## src/rtl/calc_seq.sv

```systemverilog
// Calculator operation sequencer: key tokens in, ALU operands out, result to display.
// Optional CALC_OVF_TRAP_EN: an overflowing result breaks the chain and clears A.
module calc_seq (
    input  logic       clk,
    input  logic       rst_n,
    input  logic       key_valid,
    output logic       key_ready,
    input  logic [1:0] key_type,
    input  logic [7:0] key_data,
    output logic [7:0] alu_a,
    output logic [7:0] alu_b,
    output logic [1:0] alu_op,
    input  logic [7:0] alu_result,
    input  logic       alu_zero,
    input  logic       alu_overflow,
    output logic       disp_valid,
    input  logic       disp_ready,
    output logic [7:0] disp_value,
    output logic       disp_zero,
    output logic       disp_ovf,
    output logic       seq_err,
    output logic       busy
);

    localparam logic [2:0] IDLE   = 3'd0;
    localparam logic [2:0] GOT_A  = 3'd1;
    localparam logic [2:0] GOT_OP = 3'd2;
    localparam logic [2:0] EXEC   = 3'd3;
    localparam logic [2:0] SHOW   = 3'd4;

    localparam logic [1:0] T_OPND  = 2'b00;
    localparam logic [1:0] T_OPER  = 2'b01;
    localparam logic [1:0] T_CLEAR = 2'b10;
    localparam logic [1:0] T_RSVD  = 2'b11;

    logic [2:0] state;
    logic       take;

    assign key_ready  = (state == IDLE) || (state == GOT_A) || (state == GOT_OP);
    assign busy       = (state == EXEC) || (state == SHOW);
    assign disp_valid = (state == SHOW);
    assign take       = key_valid & key_ready;

    always_ff @(posedge clk or negedge rst_n) begin
        if (!rst_n) begin
            state      <= IDLE;
            alu_a      <= '0;
            alu_b      <= '0;
            alu_op     <= '0;
            disp_value <= '0;
            disp_zero  <= 1'b0;
            disp_ovf   <= 1'b0;
            seq_err    <= 1'b0;
        end else begin
            case (state)
                IDLE, GOT_A, GOT_OP: begin
                    if (take) begin
                        unique case (key_type)
                            T_OPND: begin
                                if (state == GOT_OP) begin
                                    alu_b <= key_data;
                                    state <= EXEC;
                                end else begin
                                    alu_a <= key_data;
                                    state <= GOT_A;
                                end
                            end
                            T_OPER: begin
                                // An operator with no operand A is out of sequence
                                if (state == IDLE) begin
                                    seq_err <= 1'b1;
                                end else begin
                                    alu_op <= key_data[1:0];
                                    state  <= GOT_OP;
                                end
                            end
                            T_CLEAR: begin
                                alu_a      <= '0;
                                alu_b      <= '0;
                                alu_op     <= '0;
                                disp_value <= '0;
                                disp_zero  <= 1'b0;
                                disp_ovf   <= 1'b0;
                                seq_err    <= 1'b0;
                                state      <= IDLE;
                            end
                            T_RSVD: begin
                            end
                        endcase
                    end
                end
                EXEC: begin
                    disp_value <= alu_result;
                    alu_a      <= alu_result;
                    disp_zero  <= alu_zero;
                    disp_ovf   <= alu_overflow & ~alu_op[1];
                    state      <= SHOW;
                end
                SHOW: begin
                    if (disp_ready) begin
`ifdef CALC_OVF_TRAP_EN
                        if (disp_ovf) begin
                            alu_a <= '0;
                            state <= IDLE;
                        end else begin
                            state <= GOT_A;
                        end
`else
                        state <= GOT_A;
`endif
                    end
                end
                default: state <= IDLE;
            endcase
        end
    end

endmodule

```

## config.mk

```make
export PLATFORM = asap7
export DESIGN_NAME = calc_seq
export DESIGN_NICKNAME = d
export VERILOG_FILES = /design/src/rtl/calc_seq.sv
export SDC_FILE = /design/constraint.sdc
export NUM_CORES = 1
export LEC_CHECK = 0
export ABC_CLOCK_PERIOD_IN_PS = 1170
export BUFFER_PORTS_ARGS = -buffer_cell BUFx2_ASAP7_75t_R
export CAP_MARGIN = 5
export CORE_AREA = 1.2 1.2 7.3 10.5
export CORNER = WC
export CTS_CLUSTER_SIZE = 10
export DETAILED_ROUTE_END_ITERATION = 7
export DIE_AREA = 0 0 8.5 11.7
export GPL_TIMING_DRIVEN = 1
export PLACE_DENSITY = 0.86
export SLEW_MARGIN = 20
export SYNTH_ARGS = -nofsm -noshare
export SYNTH_HDL_FRONTEND = slang
export SYNTH_SLANG_ARGS = --single-unit
```

## constraint.sdc

```tcl
# times in ps, capacitances in fF
create_clock -name clk -period 1170 [get_ports clk]
set_input_delay 292.5 -clock clk [delete_from_list [all_inputs] [get_ports clk]]
set_output_delay 292.5 -clock clk [all_outputs]
set_load 0.5 [all_outputs]
```

==> results of run 1 <==
==> final timing paths <==
| path | endpoint | cells past startpoint |
|---|---|---|
| worst min-delay path | alu_a[4] | 1 |
| worst max register to register | alu_b[4] | 4 |
| worst min register to register | alu_a[4] | 1 |
| min in group asynchronous | disp_value[7] | 1 |
| max in group asynchronous | alu_op[0] | 1 |
| worst max-delay path | busy | 4 |
==> cell families (layout without fill, tap and decap cells) <==
kind of cell / after synthesis / after routing / synth area share
XOR/XNOR: 1 / 1 / 0.006054
AND/OR/NAND/NOR: 47 / 47 / 0.1679
flip-flops: 32 / 32 / 0.4579
buffers and inverters: 52 / 97 / 0.1249
AO/OA/AOI/OAI: 56 / 56 / 0.2367
adder cells (fa/ha/maj): 1 / 1 / 0.004953
other: 1 / 32 / 0.001651
==> flip-flops by register name (all words and copies together) (netlist names) <==
signal / count
disp_zero: 1
alu_a: 8
state: 3
disp_ovf: 1
seq_err: 1
disp_value: 8
alu_op: 2
alu_b: 8
==> stage by stage <==
stage | utilization | hold slack (ps)
detailed placement | 0.5942 | 84.58
finish | 0.6069 | 82.14
floorplan | - | 80.67
CTS | 0.6069 | 83.49
global placement | 0.5942 | 83.76
global route | 0.6069 | 86.33
==> power by group <==
group          switching [W]  internal (W)  total [W]
combinational      0.0000298     0.0000341  0.0000641
clock             0.00000780    0.00000692  0.0000147
sequential        0.00000942     0.0000427  0.0000522
total              0.0000470     0.0000837   0.000131
==> metal layers <==
metal  share of wire  GRT usage
M7                 0          0
M6                 0          0
M5             0.078    0.04019
M4             0.060    0.01763
M3              0.54     0.1472
M2              0.32     0.1211
==> area by class of cell <==
type	count	area (µm²)	share of cell area
clock buffers	8	0.6853	0.02095
flip-flops and latches	32	12.13	0.3709
tie cells	32	1.400	0.04280
repair buffers	56	4.082	0.1248
inverters	33	1.473	0.04503
well taps	66	1.925	0.05885
multi-input cells	105	11.01	0.3366
==> critical path, stage by stage, from the launching register on <==
cell and delay, ps:
DFFASRHQNx1 171, NOR2x2 76, AND2x4 67, OR2x2 44, BUFx2 28
==> placed cells by master (no fill, tap or decap), drive strengths merged <==
cell type	count
OA21	10
NOR2	6
OR3	1
NOR3	1
AND2	4
AND3	2
XNOR2	1
OAI21	1
AO32	11
INV	33
AO21	9
OA211	13
AOI21	10
AOI211	2
TIEHI	32
OR2	4
AND4	2
MAJ	1
DFFASRHQN	32
NAND2	27
BUF	64
==> results.toml, run 1 <==
[status]
status = "finished clean"

[die]
die-height_um = 11.70
die_area_um2 = 99.45
dieWidth_um = 8.500
num_io_pins = 56
core_um2 = 53.89
std_cell_rows = 33
start_util = 0.4916

[synth]
syn_avg_cell_area_um2 = 0.1394
yosys_warnings = 1
yosys.area.top_type = "DFFASRHQNx1"
synthTopCellsByCount = "32 x DFFASRHQNx1, 32 x INVx1, 26 x NAND2x1"
synth_flop_cell = "DFFASRHQNx1"
ys_types = 29
syn_area_um2 = 26.49
synth.area.top_cells = "DFFASRHQNx1 46%, NAND2x1 8.6%, OA211x2 5.7%"
synthCells = 190
synth_seq_area_share = 0.4579
async_reset_ff_frac = 1.000
synth_seq_cells = 32
netlist.area_leader.share = 0.4579

[critical_path]
cp_max_fo = 19
crit_start = "state[1]"
end_kind = "output port"
r2r_slack_ps = 681
path_class = "reg2out"
cp.required_ps = 878
critPathLaunchType = "register"
reg2reg_from = "state[1]"
cp.arrival_ps = 460

[clock_network]
cts_buffers = 5
clkTransAtPathRegs_ps = 45
cts-resized-gates = 0
h-tree-depth = 2
clk_latency_ps = 73
clkSinkCount = 32
cts_tree = "done"
cts-root-buf = "BUFx2"
clk_path_buf_depth = 2
post-cts-setup-buffers = 0
cts_hold_buf = 0

[timing]
fmax_ghz = 1.329
hold_violations = 0
fin_crit_sh = 0.6429
rsz0062_at_grt = "no"
setup_viol = 0
fin_tns_setup_ps = 0
finalClockSkew_ps = 4.816
slew-limit-headroom = 0.3364
max_slew.worst_pin.slew_ps = 212.3
fin_ws_ps = 417.8
fin_crit_ps = 752.2
slew_violations = 0

[power]
power.density_nw_per_um2 = 4007
power_w = 0.0001310
ir_drop_v = 0.0009373
leakage_nw = 275.7

[global_route]
track_usage = 0.06710
grt_overflow = 0
grt_pass1_wl_um = 827
grt_max_degree = 33
grt_pass1_vias = 1821

[route]
m3_length_um = 278
drt-pass1-iter-count = 2
ant_nets = 0
dr_wl_m4_um = 31
drc = 0
drtIter0Drc = 51
drt-m2-wl_um = 163
routed_via_density = 5.696
post_drt_wl_per_cell_um = 1.548
wl_um = 514
vias = 1891

[placed_design]
placed_area_um2 = 32.02
gp_congestion = 0.4909
numPlacedInstances = 324
dp_hpwl_um = 426.9
preCtsSetupSlack_ps = 504.9
port_buffers = 55

[worst_hold_path]
min_path_type = "reg2reg"
hold_start = "alu_a[4]"

[final_layout]
nets = 289
drive_gt1_frac = 0.3835
post-route-cell-area_um2 = 32.70
num_antenna_cells = 0
num-fill-cells = 308
fin_cells = 332
syn2layout_area_growth_pct = 23.44

[flow_run]
cap_viol_max_count = 0
(Power assumes the default switching activity.)
==> run 2: changes to the inputs <==
ABC_CLOCK_PERIOD_IN_PS = 727   (was 1170)
clock period = 727 ps   (was 1170 ps; I/O delays follow)
==> results.toml, run 2 (same netlist as run 1, synthesis figures left out) <==
[status]
status = "finished clean"

[final_layout]
syn2layout_area_growth_pct = 23.83
mostFrequentLayoutCells = "61 x BUFx2, 32 x INVx1, 32 x DFFASRHQNx1, 32 x TIEHIx1, 26 x NAND2x1"
final_common_cell = "BUFx2"
post-route-cell-area_um2 = 32.81
num_antenna_cells = 0
num-fill-cells = 315
nets = 289
reg_top3 = "alu_a (8), alu_b (8), disp_value (8)"
regArea_um2 = 12.13
drive_gt1_frac = 0.3835
multi_input_comb_area_um2 = 11.01

[worst_hold_path]
min_path_type = "reg2reg"

[die]
die-height_um = 11.70
die_area_um2 = 99.45
dieWidth_um = 8.500
core_um2 = 53.89
num_io_pins = 56
std_cell_rows = 33
start_util = 0.4916

[timing]
fmax_ghz = 1.555
fin_crit_ps = 642.9
slew-limit-headroom = 0.3450
fin_tns_setup_ps = 0
slew_violations = 0
fin_crit_sh = 0.8843
max_slew.worst_pin.slew_ps = 209.6
finalClockSkew_ps = 5.007
hold_violations = 0
setup_viol = 0
rsz0062_at_grt = "no"

[global_route]
grt_max_degree = 33
grt_pass1_wl_um = 820
track_usage = 0.06571
grt_overflow = 0
grt_pass1_vias = 1778

[route]
routed_via_density = 5.651
vias = 1876
post_drt_wl_per_cell_um = 1.512
drt-pass1-iter-count = 2
drc = 0
drtIter0Drc = 42
wl_um = 502
ant_nets = 0

[critical_path]
end_kind = "output port"
cp_cell_sequence = "NOR2x2, AND2x4, OR2x2, BUFx2"
cpPeakStageDelay_ps = 171
crit_path_top_delay_cell = "DFFASRHQNx1"
cp.arrival_ps = 461
worst-path-buf-inv = 1
cp.required_ps = 545
path_delay_family = "simple AND/OR/NAND/NOR gates"
cp_max_fo = 19
critPathLaunchType = "register"
path_class = "reg2out"

[clock_network]
cts_buffers = 5
cts-root-buf = "BUFx2"
clk_latency_ps = 72
clk_path_buf_depth = 2
h-tree-depth = 2
clkSinkCount = 32
post-cts-setup-buffers = 0
clkTransAtPathRegs_ps = 47
cts_hold_buf = 0
cts-resized-gates = 0
cts_tree = "done"

[placed_design]
dp_hpwl_um = 411.8
placed_area_um2 = 32.02
gp_congestion = 0.4936
port_buffers = 55

[power]
ir_drop_v = 0.001438
power_w = 0.0002129
leakage_nw = 278.1
power.density_nw_per_um2 = 6489

[flow_run]
cap_viol_max_count = 0
==> run 2: report_power, final <==
group           total, W  leakage [nW]  internal (W)  switching, W
clock          0.0000260          12.4     0.0000131     0.0000128
combinational   0.000103           189     0.0000549     0.0000477
sequential     0.0000841          76.8     0.0000687     0.0000153
total           0.000213           278      0.000137     0.0000758
==> run 2: final timing paths <==
check	start	to	slack (ps)	cells after the start
worst max-delay path	state[1]	busy	84	4
worst min-delay path	alu_a[3]	alu_a[3]	83	1
worst min register to register	alu_a[3]	alu_a[3]	83	1
max in group asynchronous	rst_n	alu_a[5]	534	1
min in group asynchronous	rst_n	disp_value[5]	136	1
worst max register to register	state[1]	alu_b[6]	233	4
==> run 2: layout make-up <==
class,instances,share of cell area
inverters,33,0.04489
clock inverters,1,0.002222
well taps,66,0.05867
tie cells,32,0.04267
multi-input cells,105,0.3356
flip-flops and latches,32,0.3698
repair buffers,56,0.1244
clock buffers,7,0.02178
==> run 2: worst register-to-register path, delay by kind of cell, from the launching register on <==
| family | cells | stage delay (ps) |
|---|---|---|
| flops | 1 | 169 |
| buf+inv | 1 | 58 |
| simple gates | 1 | 132 |
| compound gates | 2 | 109 |
==> run 2: metal layers <==
metal / up-vias / wire length [µm] / track usage
M7: - / 0 / 0
M6: 0 / 0 / 0
M5: 0 / 35 / 0.03596
M4: 40 / 34 / 0.01806
M3: 100 / 269 / 0.1388
M2: 1000 / 161 / 0.1279
M1: 736 / - / -
==> run 2: stage by stage <==
step,setup slack [ps],utilization,hold slack [ps],std cells
after floorplan,256.1,-,80.67,221
after global placement,177.6,0.5942,83.82,324
after detailed placement,172.5,0.5942,85.63,324
after CTS,81.72,0.6088,84.41,332
after global routing,61.69,0.6088,86.06,332
final,84.10,0.6088,82.62,332
==> run 3: changes to the inputs <==
GPL_TIMING_DRIVEN = unset   (was 1)
PLACE_DENSITY = 0.79   (was 0.86)
==> results.toml, run 3 (same netlist as run 1, synthesis figures left out) <==
[status]
status = "finished clean"

[die]
die_area_um2 = 99.45
start_util = 0.4916
core_um2 = 53.89
dieWidth_um = 8.500
die-height_um = 11.70
std_cell_rows = 33
num_io_pins = 56

[timing]
slew-limit-headroom = 0.3466
fin_tns_setup_ps = 0
finalClockSkew_ps = 5.497
hold_violations = 0
fin_crit_sh = 0.8830
fin_crit_ps = 642.0
max_slew.worst_pin.slew_ps = 209.1
slew_violations = 0
rsz0062_at_grt = "no"
setup_viol = 0
fmax_ghz = 1.558

[placed_design]
gp_congestion = 0.4824
dp_hpwl_um = 420.6
port_buffers = 55

[power]
seqPwrFrac = 0.388
power_frac_clock = 0.143
combPwrFrac = 0.469
power_switching_share = 0.3494
switchingPower_w = 0.00007625
leakage_nw = 282.3
power.density_nw_per_um2 = 6620
power_w = 0.0002182
ir_drop_v = 0.001445
p_int_w = 0.0001417

[route]
drt-m2-wl_um = 154
drt-pass1-iter-count = 3
post_drt_wl_per_cell_um = 1.563
drc = 0
wl_um = 519
m3_length_um = 274
routed_via_density = 5.581
ant_nets = 0
drtIter0Drc = 57
vias = 1853
dr_wl_m4_um = 45

[clock_network]
cts-root-buf = "BUFx2"
cts-resized-gates = 0
cts_tree = "done"
cts_hold_buf = 0
clk_latency_ps = 73
h-tree-depth = 2
clk_path_buf_depth = 2
clkTransAtPathRegs_ps = 43
post-cts-setup-buffers = 0
cts_buffers = 5
clkSinkCount = 32

[critical_path]
critPathLaunchType = "register"
crit_path_top_delay_cell = "DFFASRHQNx1"
end_kind = "output port"
cpPeakStageDelay_ps = 171
cp.required_ps = 545
cp_cell_sequence = "NOR2x2, AND2x4, OR2x2, BUFx2"
cp.arrival_ps = 460
path_class = "reg2out"
cp_max_fo = 19

[worst_hold_path]
min_path_type = "reg2reg"

[flow_run]
cap_viol_max_count = 0

[global_route]
grt_overflow = 0
grt_max_degree = 33
grt_pass1_vias = 1875
track_usage = 0.06680
grt_pass1_wl_um = 834

[final_layout]
mostFrequentLayoutCells = "61 x BUFx2, 32 x INVx1, 32 x DFFASRHQNx1, 32 x TIEHIx1, 26 x NAND2x1"
final_common_cell = "BUFx2"
syn2layout_area_growth_pct = 24.44
nets = 289
reg_top3 = "alu_a (8), alu_b (8), disp_value (8)"
num_antenna_cells = 0
drive_gt1_frac = 0.3835
==> run 3: cell count changes in the layout (fill, tap and decap cells not counted) <==
cell,before,now
INVx3,2,1
BUFx10,0,2
BUFx8,2,1
==> run 3: final cells by class <==
type / count / area, µm²
multi-input combinational: 105 / 11.01
timing repair buffer: 56 / 4.082
sequential: 32 / 12.13
tap: 66 / 1.925
inverter: 33 / 1.473
tie: 32 / 1.400
fill: 319 / 20.92
clock buffer: 8 / 0.9477
==> run 3: routing by layer <==
layer  track usage  part of all wire  up-vias
M1               -                 -      736
M3          0.1406              0.53      103
M7               0                 0        -
M2          0.1254              0.30      978
M4         0.02021             0.087       36
M6               0                 0        0
M5         0.04019             0.085        0
==> run 3: worst paths after layout <==
path / startpoint / end / cells after the start / slack (ps)
worst min register to register: alu_a[4] / alu_a[4] / 1 / 82
worst max register to register: state[1] / alu_b[5] / 4 / 234
max in group asynchronous: rst_n / state[0] / 1 / 536
min in group asynchronous: rst_n / alu_a[6] / 1 / 135
worst max-delay path: state[1] / busy / 4 / 85
worst min-delay path: alu_a[4] / alu_a[4] / 1 / 82
==> run 3: worst max-delay path: cells and delay by family, from the launching register on <==
kind	cells	cell delay [ps]
buffers and inverters	1	28
flip-flops	1	171
AND/OR/NAND/NOR	3	186
==> run 3: power groups by stage <==
stage               registers [W]  logic [W]  clock network (W)
floorplan               0.0000790  0.0000906                  0
global placement        0.0000857   0.000102                  0
detailed placement      0.0000862   0.000103                  0
CTS                     0.0000849   0.000103          0.0000318
global route            0.0000865   0.000109          0.0000329
finish                  0.0000847   0.000102          0.0000313
==> run 3: per-stage QoR <==
| step | worst slack (ps) | instances | hold slack, ps | instance area (µm²) | utilization |
|---|---|---|---|---|---|
| after CTS | 79.54 | 332 | 83.45 | 32.97 | 0.6117 |
| after global placement | 178.1 | 324 | 83.65 | 32.02 | 0.5942 |
| after detailed placement | 171.6 | 324 | 84.55 | 32.02 | 0.5942 |
| after global routing | 59.51 | 332 | 87.29 | 32.97 | 0.6117 |
| final | 85.04 | 332 | 82.48 | 32.97 | 0.6117 |
| after floorplan | 256.1 | 221 | 80.67 | 27.85 | - |
